<file path="config.mk">
export PLATFORM = ihp-sg13g2
export DESIGN_NAME = bp_update_ctrl
export DESIGN_NICKNAME = d
export VERILOG_FILES = /design/src/rtl/bp_update_ctrl.sv
export SDC_FILE = /design/constraint.sdc
export NUM_CORES = 1
export LEC_CHECK = 0
export ABC_AREA = 1
export BUFFER_PORTS_ARGS = -buffer_cell sg13g2_buf_4
export CAP_MARGIN = 10
export CORE_AREA = 18 18 267 270
export DETAILED_ROUTE_END_ITERATION = 12
export DIE_AREA = 0 0 285 288
export MAX_ROUTING_LAYER = Metal4
export PLACE_DENSITY = 0.7
export SKIP_LAST_GASP = 1
export SYNTH_ARGS = -nofsm -noshare
export SYNTH_HDL_FRONTEND = slang
export SYNTH_SLANG_ARGS = --single-unit
export TNS_END_PERCENT = 50
</file>
<file path="constraint.sdc">
create_clock -name clk -period 1.9 [get_ports clk]
set_clock_uncertainty 0.2 [all_clocks]
set_input_delay 0 -clock clk [delete_from_list [all_inputs] [get_ports clk]]
set_output_delay 0 -clock clk [all_outputs]
set_load 0.01 [all_outputs]
</file>
<file path="src/rtl/bp_update_ctrl.sv">
// bp_update_ctrl: sequencing controller for the gshare predictor's BTB/PHT
// write port.
//
// After reset, or on a clearReq pulse while running, it sweeps every table
// index with clear commands and holds predEnable low until the sweep ends.
// Outside the sweep it buffers EX branch resolutions in a small FIFO and
// issues them one per accepted valid/ready handshake, in push order.
//
// Ports:
//   clk, rst             clock (rising edge) and synchronous active-high reset
//   exBranch/exTaken/    resolved branch from EX (push request and payload)
//   exPc/exTarget
//   exStall              buffer full, EX must hold its branch
//   clearReq             one-cycle full table clear request (honoured in RUN)
//   updValid/updReady    command handshake towards the predictor
//   updInit/updIndex     clear command and its index (index 0 for updates)
//   updPc/updTaken/      branch update payload (FIFO head)
//   updTarget
//   predEnable           fetch predictions allowed
//   busy                 sweeping, or updates still buffered
//
// Optional build macro BP_UPD_STATS_EN adds statUpdates, statStallCycles and
// statClears counters.
module bp_update_ctrl #(
  parameter int BTB_ENTRIES = 128,
  parameter int PHT_ENTRIES = 1024,
  parameter int FIFO_DEPTH  = 4,
  parameter int IDX_W       = $clog2((BTB_ENTRIES > PHT_ENTRIES) ? BTB_ENTRIES : PHT_ENTRIES)
) (
  input  logic              clk,
  input  logic              rst,
  input  logic              exBranch,
  input  logic              exTaken,
  input  logic [31:0]       exPc,
  input  logic [31:0]       exTarget,
  output logic              exStall,
  input  logic              clearReq,
  output logic              updValid,
  input  logic              updReady,
  output logic              updInit,
  output logic [IDX_W-1:0]  updIndex,
  output logic [31:0]       updPc,
  output logic              updTaken,
  output logic [31:0]       updTarget,
  output logic              predEnable,
  output logic              busy
`ifdef BP_UPD_STATS_EN
  ,
  output logic [31:0]       statUpdates,
  output logic [31:0]       statStallCycles,
  output logic [15:0]       statClears
`endif
);

  localparam int PTR_W = $clog2(FIFO_DEPTH);
  localparam logic [IDX_W-1:0] IDX_LAST = {IDX_W{1'b1}};
  localparam logic [IDX_W-1:0] IDX_ONE  = IDX_W'(1);
  localparam logic [PTR_W-1:0] PTR_ONE  = PTR_W'(1);
  localparam logic [PTR_W:0]   OCC_ONE  = (PTR_W + 1)'(1);
  localparam logic [PTR_W:0]   OCC_FULL = (PTR_W + 1)'(FIFO_DEPTH);

  typedef enum logic [0:0] {
    ST_INIT = 1'b0,
    ST_RUN  = 1'b1
  } state_t;

  // Architectural state
  state_t            state_r;
  logic [IDX_W-1:0]  idx_r;
  logic [PTR_W-1:0]  wr_ptr_r;
  logic [PTR_W-1:0]  rd_ptr_r;
  logic [PTR_W:0]    occ_r;

  // Registered outputs
  logic              pred_en_r;
  logic              stall_r;
  logic              valid_r;
  logic              init_r;
  logic [IDX_W-1:0]  index_r;
  logic [31:0]       pc_r;
  logic              taken_r;
  logic [31:0]       target_r;
  logic              busy_r;

  // FIFO storage (no reset needed; occupancy qualifies the contents)
  logic [31:0]           pc_mem     [FIFO_DEPTH];
  logic [31:0]           target_mem [FIFO_DEPTH];
  logic [FIFO_DEPTH-1:0] taken_mem;

  // Handshake / control decode
  logic accept_s;
  logic pop_s;
  logic push_s;
  logic clear_s;

  // Next-state values
  state_t            state_n;
  logic [IDX_W-1:0]  idx_n;
  logic              pred_en_n;
  logic [PTR_W-1:0]  wr_ptr_n;
  logic [PTR_W-1:0]  rd_ptr_n;
  logic [PTR_W:0]    occ_n;
  logic [PTR_W:0]    occ_after_pop_s;
  logic [31:0]       head_pc_s;
  logic              head_taken_s;
  logic [31:0]       head_target_s;
  logic              valid_n;
  logic              init_n;
  logic [IDX_W-1:0]  index_n;
  logic [31:0]       pc_n;
  logic              taken_n;
  logic [31:0]       target_n;

  assign accept_s = valid_r & updReady;
  // Only branch updates pop; clear commands never touch the FIFO.
  assign pop_s    = accept_s & ~init_r;
  assign clear_s  = clearReq & (state_r == ST_RUN);
  // A push is blocked while full and dropped when it coincides with a clear.
  assign push_s   = exBranch & ~stall_r & ~clear_s;

  // Sweep sequencing and state transitions
  always_comb begin
    state_n   = state_r;
    idx_n     = idx_r;
    pred_en_n = pred_en_r;
    case (state_r)
      ST_INIT: begin
        if (accept_s) begin
          if (idx_r == IDX_LAST) begin
            state_n   = ST_RUN;
            idx_n     = '0;
            pred_en_n = 1'b1;
          end else begin
            idx_n = idx_r + IDX_ONE;
          end
        end else begin
          idx_n = idx_r;
        end
      end
      ST_RUN: begin
        if (clear_s) begin
          state_n   = ST_INIT;
          idx_n     = '0;
          pred_en_n = 1'b0;
        end else begin
          state_n = ST_RUN;
        end
      end
      default: begin
        state_n   = ST_INIT;
        idx_n     = '0;
        pred_en_n = 1'b0;
      end
    endcase
  end

  // FIFO pointer and occupancy update
  always_comb begin
    wr_ptr_n = wr_ptr_r;
    rd_ptr_n = rd_ptr_r;
    occ_n    = occ_r;
    if (clear_s) begin
      wr_ptr_n = '0;
      rd_ptr_n = '0;
      occ_n    = '0;
    end else begin
      if (push_s) begin
        wr_ptr_n = wr_ptr_r + PTR_ONE;
      end else begin
        wr_ptr_n = wr_ptr_r;
      end
      if (pop_s) begin
        rd_ptr_n = rd_ptr_r + PTR_ONE;
      end else begin
        rd_ptr_n = rd_ptr_r;
      end
      case ({push_s, pop_s})
        2'b10:   occ_n = occ_r + OCC_ONE;
        2'b01:   occ_n = occ_r - OCC_ONE;
        default: occ_n = occ_r;
      endcase
    end
  end

  // Next head of FIFO: if it drains to empty this cycle, the entry being
  // written now becomes the head and is loaded straight into the output
  // register (the array write lands on the same edge).
  always_comb begin
    occ_after_pop_s = pop_s ? (occ_r - OCC_ONE) : occ_r;
    if (occ_after_pop_s == '0) begin
      head_pc_s     = exPc;
      head_taken_s  = exTaken;
      head_target_s = exTarget;
    end else begin
      head_pc_s     = pc_mem[rd_ptr_n];
      head_taken_s  = taken_mem[rd_ptr_n];
      head_target_s = target_mem[rd_ptr_n];
    end
  end

  // Output command selection for the next cycle
  always_comb begin
    valid_n  = 1'b0;
    init_n   = 1'b0;
    index_n  = '0;
    pc_n     = 32'h0000_0000;
    taken_n  = 1'b0;
    target_n = 32'h0000_0000;
    if (state_n == ST_INIT) begin
      valid_n = 1'b1;
      init_n  = 1'b1;
      index_n = idx_n;
    end else begin
      valid_n  = (occ_n != '0);
      pc_n     = head_pc_s;
      taken_n  = head_taken_s;
      target_n = head_target_s;
    end
  end

  // FIFO storage write
  always_ff @(posedge clk) begin
    if (push_s) begin
      pc_mem[wr_ptr_r]     <= exPc;
      taken_mem[wr_ptr_r]  <= exTaken;
      target_mem[wr_ptr_r] <= exTarget;
    end
  end

  // State and registered-output update
  always_ff @(posedge clk) begin
    if (rst) begin
      state_r   <= ST_INIT;
      idx_r     <= '0;
      wr_ptr_r  <= '0;
      rd_ptr_r  <= '0;
      occ_r     <= '0;
      pred_en_r <= 1'b0;
      stall_r   <= 1'b0;
      valid_r   <= 1'b0;
      init_r    <= 1'b0;
      index_r   <= '0;
      pc_r      <= 32'h0000_0000;
      taken_r   <= 1'b0;
      target_r  <= 32'h0000_0000;
      busy_r    <= 1'b1;
    end else begin
      state_r   <= state_n;
      idx_r     <= idx_n;
      wr_ptr_r  <= wr_ptr_n;
      rd_ptr_r  <= rd_ptr_n;
      occ_r     <= occ_n;
      pred_en_r <= pred_en_n;
      stall_r   <= (occ_n == OCC_FULL);
      valid_r   <= valid_n;
      init_r    <= init_n;
      index_r   <= index_n;
      pc_r      <= pc_n;
      taken_r   <= taken_n;
      target_r  <= target_n;
      busy_r    <= (state_n == ST_INIT) | (occ_n != '0);
    end
  end

  assign exStall    = stall_r;
  assign updValid   = valid_r;
  assign updInit    = init_r;
  assign updIndex   = index_r;
  assign updPc      = pc_r;
  assign updTaken   = taken_r;
  assign updTarget  = target_r;
  assign predEnable = pred_en_r;
  assign busy       = busy_r;

`ifdef BP_UPD_STATS_EN
  logic [31:0] stat_upd_r;
  logic [31:0] stat_stall_r;
  logic [15:0] stat_clr_r;

  // Statistics counters; they wrap and survive clearReq
  always_ff @(posedge clk) begin
    if (rst) begin
      stat_upd_r   <= 32'd0;
      stat_stall_r <= 32'd0;
      stat_clr_r   <= 16'd0;
    end else begin
      if (pop_s) begin
        stat_upd_r <= stat_upd_r + 32'd1;
      end
      if (exBranch & stall_r) begin
        stat_stall_r <= stat_stall_r + 32'd1;
      end
      if (clear_s) begin
        stat_clr_r <= stat_clr_r + 16'd1;
      end
    end
  end

  assign statUpdates     = stat_upd_r;
  assign statStallCycles = stat_stall_r;
  assign statClears      = stat_clr_r;
`endif

endmodule

</file>
# After elaboration in Yosys (flattened, before gate mapping)

Memories as Yosys holds them, arrays and structs flattened.
Index checks and enable logic that the tools add are counted.

$add $sub $neg: 5
Order comparisons: 3
Equality and inequality tests: 7
Multiplexer cells: 29
Bitwise operators: 11
Reduce and logical (&&, ||, !) cells: 7

Operators with widths:

| operator                                                              | count |
|---|---|
| 32-bit 2-to-1 mux                                                     | 2 |
| 10-bit 2-to-1 mux                                                     | 3 |
| 10-bit case mux with 2 select lines                                   | 1 |
| 1-bit 2-to-1 mux                                                      | 13 |
| 10-bit by 1-bit adder with 10-bit output (second input constant)      | 1 |
| 10-bit == test (second input constant)                                | 1 |
| 2-bit by 3-bit < comparator with 1-bit output (second input constant) | 2 |
| 3-bit 2-to-1 mux                                                      | 2 |
| 3-bit case mux with 2 select lines                                    | 1 |
| 2-bit OR reduction                                                    | 3 |
| 1-bit bitwise AND                                                     | 5 |
| 1-bit NOT                                                             | 5 |
| 2-bit by 1-bit adder with 2-bit output (second input constant)        | 2 |
| 4-bit bitwise mux                                                     | 1 |
| 2-bit 2-to-1 mux                                                      | 2 |
| 2-bit inequality test (second input constant)                         | 2 |
| 1-bit case mux with 2 select lines                                    | 2 |
| 3-bit by 1-bit adder with 3-bit output (second input constant)        | 1 |
| 3-bit == test (second input constant)                                 | 1 |
| 3-bit zero test                                                       | 1 |
| 3-bit AND reduction                                                   | 1 |
| 3-bit nonzero test                                                    | 1 |
| 3-bit by 1-bit subtractor with 3-bit output (second input constant)   | 1 |
| 1-bit binary-select mux with 2-bit select                             | 1 |
| other kinds (7)                                                       | 7 |

Register bits after elaboration: 102
RAM bits: 256
Input bits: 70
Output and inout port bits: 80
Logic and storage cells: 79
Memories kept: 2

Memory list:

| memory     | words | bits a word | rd ports | clocked after Yosys merged registers in | write ports | RTL line | RTL |
|---|---|---|---|---|---|---|---|
| pc_mem     | 4     | 32          | 1        | 0                                       | 1           | 86       | `logic [31:0] pc_mem [FIFO_DEPTH];` |
| target_mem | 4     | 32          | 1        | 0                                       | 1           | 87       | `logic [31:0] target_mem [FIFO_DEPTH];` |

# Depth between registers and ports, before layout

Depth in word-level cells: 8
Mapped depth: 15
Mapped depth without buffers: 11

# Least setup slack after synthesis

No wires, ideal clock.

Path type: flip-flop to flip-flop
Start point: register valid_r, in the netlist updValid
End point: register pc_r[0], in the netlist updPc[0]
Setup time: 128 ps
Arrival: 1,230 ps
Required time: 1,572 ps
Slack: 342 ps
Stages on the path, launching flop included: 11
Buffers on the path: 2
Period minus slack after synthesis: 1,558 ps
Path through: dfrbpq_1 -> nand2_2 -> nor3_2 -> nand4_1 -> nor3_2 -> nand3_1 -> nor3_2 -> nor2b_2 -> buf_8 -> buf_16 -> nor3_2

Longest elaborated chain between the ends: 6
Elaborated cells between the ends (all ways): 12
Classes of those cells: mux (6); bitwise (3); reduce/logical (2); memory (1)

Ends and longest elaborated chain:

| what                   | RTL line | RTL |
|---|---|---|
| from (decl)            | 77       | `logic valid_r;` |
| from (signal assigned) | 255      | `valid_r <= valid_n;` |
| 1-bit bitwise AND *    | 114      | `assign accept_s = valid_r & updReady;` |
| 1-bit bitwise AND      | 116      | `assign pop_s = accept_s & ~init_r;` |
| 2-bit 2-to-1 mux       | 172      | `if (pop_s) begin` |
| 2-bit 2-to-1 mux       | 162      | `if (clear_s) begin` |
| memory 4 x 32 bit      | n/a      |  |
| 32-bit 2-to-1 mux      | 190      | `if (occ_after_pop_s == '0) begin` |
| to (signal assigned)   | 258      | `pc_r <= pc_n;` |
| to (decl)              | 80       | `logic [31:0] pc_r;` |

Every way passes the cells marked *; elsewhere a longest branch is shown, timed or not.
A chain may end at the register's enable or synchronous reset.

# Final worst setup path

Start point: register state_r
End point: memory pc_mem[2][11]

Longest elaborated chain between the ends: 5

Ends and longest elaborated chain:

| what                                   | RTL line | RTL |
|---|---|---|
| from (decl)                            | 68       | `state_t state_r;` |
| from (signal assigned)                 | 248      | `state_r <= state_n;` |
| 1-bit bitwise AND                      | 117      | `assign clear_s = clearReq & (state_r == ST_RUN);` |
| 1-bit NOT                              | 119      | `assign push_s = exBranch & ~stall_r & ~clear_s;` |
| 1-bit bitwise AND                      | 119      |  |
| 1-bit 2-to-1 mux                       | 223      | `if (push_s) begin` |
| 1-bit 2-to-1 mux (implied by the code) | 224      | `pc_mem[wr_ptr_r] <= exPc;` |
| to (decl)                              | 86       |  |

No other way between the ends.

==> results.toml <==
[status]
status = "finished clean"

[route]
drt-wirelength-per-cell_um = 21.6
vias_per_cell = 5.23
ant_nets = 0
drc = 0
vias = 14000
first_pass_iters = 5
wl_metal3_um = 25000
drt_wl_total_um = 57900
wl_metal2_um = 31300
dr_wl_metal4_um = 1470
drt_iter0_drc = 606

[synthesis]
syn_avg_cell_area_um2 = 15.9
ys_ff_latch = 358
syn-instance-count = 1918
synth_cell_types = 26
synth_warnings = 1
synthFlopType = "dfrbpq_1"
seq_area_frac_synth_pct = 57.4
netlist_area_um2 = 30500

[power]
powerDensity_nw_per_um2 = 549
leakagePower_nw = 1640
peakVddDrop_mv = 11.5

[final_layout]
fin_nets = 2752
fin_area_um2 = 40200
insertedDiodeCount = 0
nFillCells = 3077
area_growth_pct = 31.6
final_layout_size_suffix_gt1_share_pct = 12.7

[global_route]
antenna_found_initial = 0
grt-ovfl-total = 0
grt_max_degree = 9
first_global_vias = 14300
grt_pass1_wl_um = 91700
grt_usage_pct = 12.5

[place]
io_buffers = 149
place_area_um2 = 36300
place.gp.congestion = 0.598
pre_cts_slack_ns = -0.0534
dp_hpwl_um = 44200

[clock_network]
clock_sinks = 358
clk_latency_ns = 0.32
htree_levels = 3
clk_pin_slew_worst_paths_ns = 0.03
clockBufferDepth = 3
cts_made_buffers = 54
cts_tree = "built"
cts_root_buffer = "buf_8"

[critical_path]
worstSetupPathType = "reg2reg"
cp-end-kind = "flip-flop"
critPathSlowestCell = "buf_1"
cp.required_ns = 1.88
crit_top_cell = "nand2_1"
r2r_start = "state_r"
arrival_ns = 1.72
r2r_setup_slack_ns = 0.16
max_stage_delay_ns = 0.22
path_cells = "nand2_1, nand2_1, inv_2, nand3_1, buf_8, buf_2, buf_1, buf_1, nand2_1, o21ai_1"
reg2reg_depth = 10
timing.rr.end = "pc_mem[2][11]"
worstPathMaxFanout = 8
start_kind = "flip-flop"

[worst_hold_path]
hold_start = "exPc[30]"
holdPathEnd = "pc_mem[3][30]"
min_path_type = "in2reg"
hold_depth = 4

[run]
max_cap_violations = 0

[floorplan]
num_rows = 66
core_um2 = 62000
die_w_um = 285
dieArea_um2 = 82100
die_h_um = 288
io_pins = 150
start_util_pct = 49.2
taps = 0

[timing]
holdWs_ns = 0.0321
setup_viol = 0
finalCritPeriodShare_pct = 91.5
fin_ws_ns = 0.161
slew_headroom_pct = 87.5
fmax_mhz = 575
drv_fanout = 0
fin_crit_ns = 1.74
rsz0062_at_grt = "yes"
hold_viol = 0
finalSetupTns_ns = 0
slew_viol_final = 0
tightest_slew_ns = 0.314
==> critical path, delay by kind of cell, from the launching register on <==
family | cells | cell delay [ns]
compound gates | 1 | 0.06
buf+inv | 5 | 0.67
flops | 1 | 0.21
simple gates | 4 | 0.47
==> worst max-delay path by stage <==
stage              from       endpoint  slack, ns
5_1_grt        updValid  updTarget[29]      -0.01
3_3_place_gp   updValid  updTarget[30]       0.09
6_report        state_r  pc_mem[2][11]       0.16
2_1_floorplan  updValid       updPc[0]       0.34
3_5_place_dp   updValid  updTarget[29]      -0.05
4_1_cts         state_r  updTarget[29]       0.03
==> where the power goes <==
group          switching [mW]  internal (mW)
Clock                    2.15           4.00
Combinational            1.74           1.44
Sequential              0.427           12.3
==> per-layer routing <==
layer,global-route usage (%),share of wire [%]
Metal4,0.150,2.5
Metal2,22.4,54
Metal5,-,0
Metal3,14.6,43
==> final cells by class <==
type,instances,area (um2),share of cell area [%]
clock inverters,1,7.26,0.0181
clock buffers,57,2390,5.95
tie cells,358,2600,6.46
flip-flops and latches,358,17500,43.6
multi-input cells,1274,10900,27.2
inverters,146,806,2.00
repair buffers,490,5930,14.7
==> state kept, by name, summed over array words and instances (netlist names), 2 cells and up <==
| signal | cells |
|---|---|
| idx_r | 10 |
| updIndex | 10 |
| target_mem | 128 |
| wr_ptr_r | 2 |
| rd_ptr_r | 2 |
| occ_r | 3 |
| updTarget | 32 |
| taken_mem | 4 |
| pc_mem | 128 |
| updPc | 32 |
==> metrics by stage <==
step | total power [mW] | instances | utilization [%]
global route | 22.9 | 2684 | 64.8
detailed placement | 15.8 | 2538 | 58.5
global placement | 15.7 | 2537 | 58.5
CTS | 22.1 | 2680 | 64.6
finish | 22.1 | 2684 | 64.8
floorplan | 14.9 | 2275 | -
==> cells in the final DEF (no fill, tap or decap), types with 26 or more instances in the layout <==
cell / instances
nand2_1: 436
nand3_1: 87
nor2_1: 103
inv_1: 142
nor3_1: 33
tiehi: 358
buf_16: 49
buf_8: 26
a21oi_1: 84
buf_4: 164
dfrbpq_1: 358
nor3_2: 43
dlygate4sd3_1: 86
buf_1: 176
o21ai_1: 311
nand2b_1: 154
buf_2: 46
==> Yosys cell counts (9+ instances only) <==
cell,count,area [um2]
a21oi_1,84,762
buf_1,96,697
buf_2,35,318
dfrbpq_1,358,17500
inv_1,145,789
nand2_1,438,3180
nand2b_1,154,1400
nand3_1,87,789
nor2_1,104,755
nor2b_1,9,81.6
nor3_1,33,299
nor3_2,43,702
o21ai_1,311,2820
==> what timing repair did <==
action | CTS | global route
setup endpoints to repair | 24 | 61
pin swaps | 0 | 2
endpoints found under the hold margin | 358 | 2
hold buffers | 84 | 2
gates resized for setup | 3 | 17
setup buffers | 0 | 2
==> cells by family after synthesis <==
logic type                count (synthesis)  share of synthesized area, %
DFF                                     358                          57.4
AOI/OAI and AO/OA                       396                          11.8
other                                     1                        0.0238
buffers and inverters                   285                          6.77
xor gates and xnor gates                  2                        0.0951
and+or+nand+nor                         876                          23.9
No activity file was read; power rests on OpenSTA's default activity.
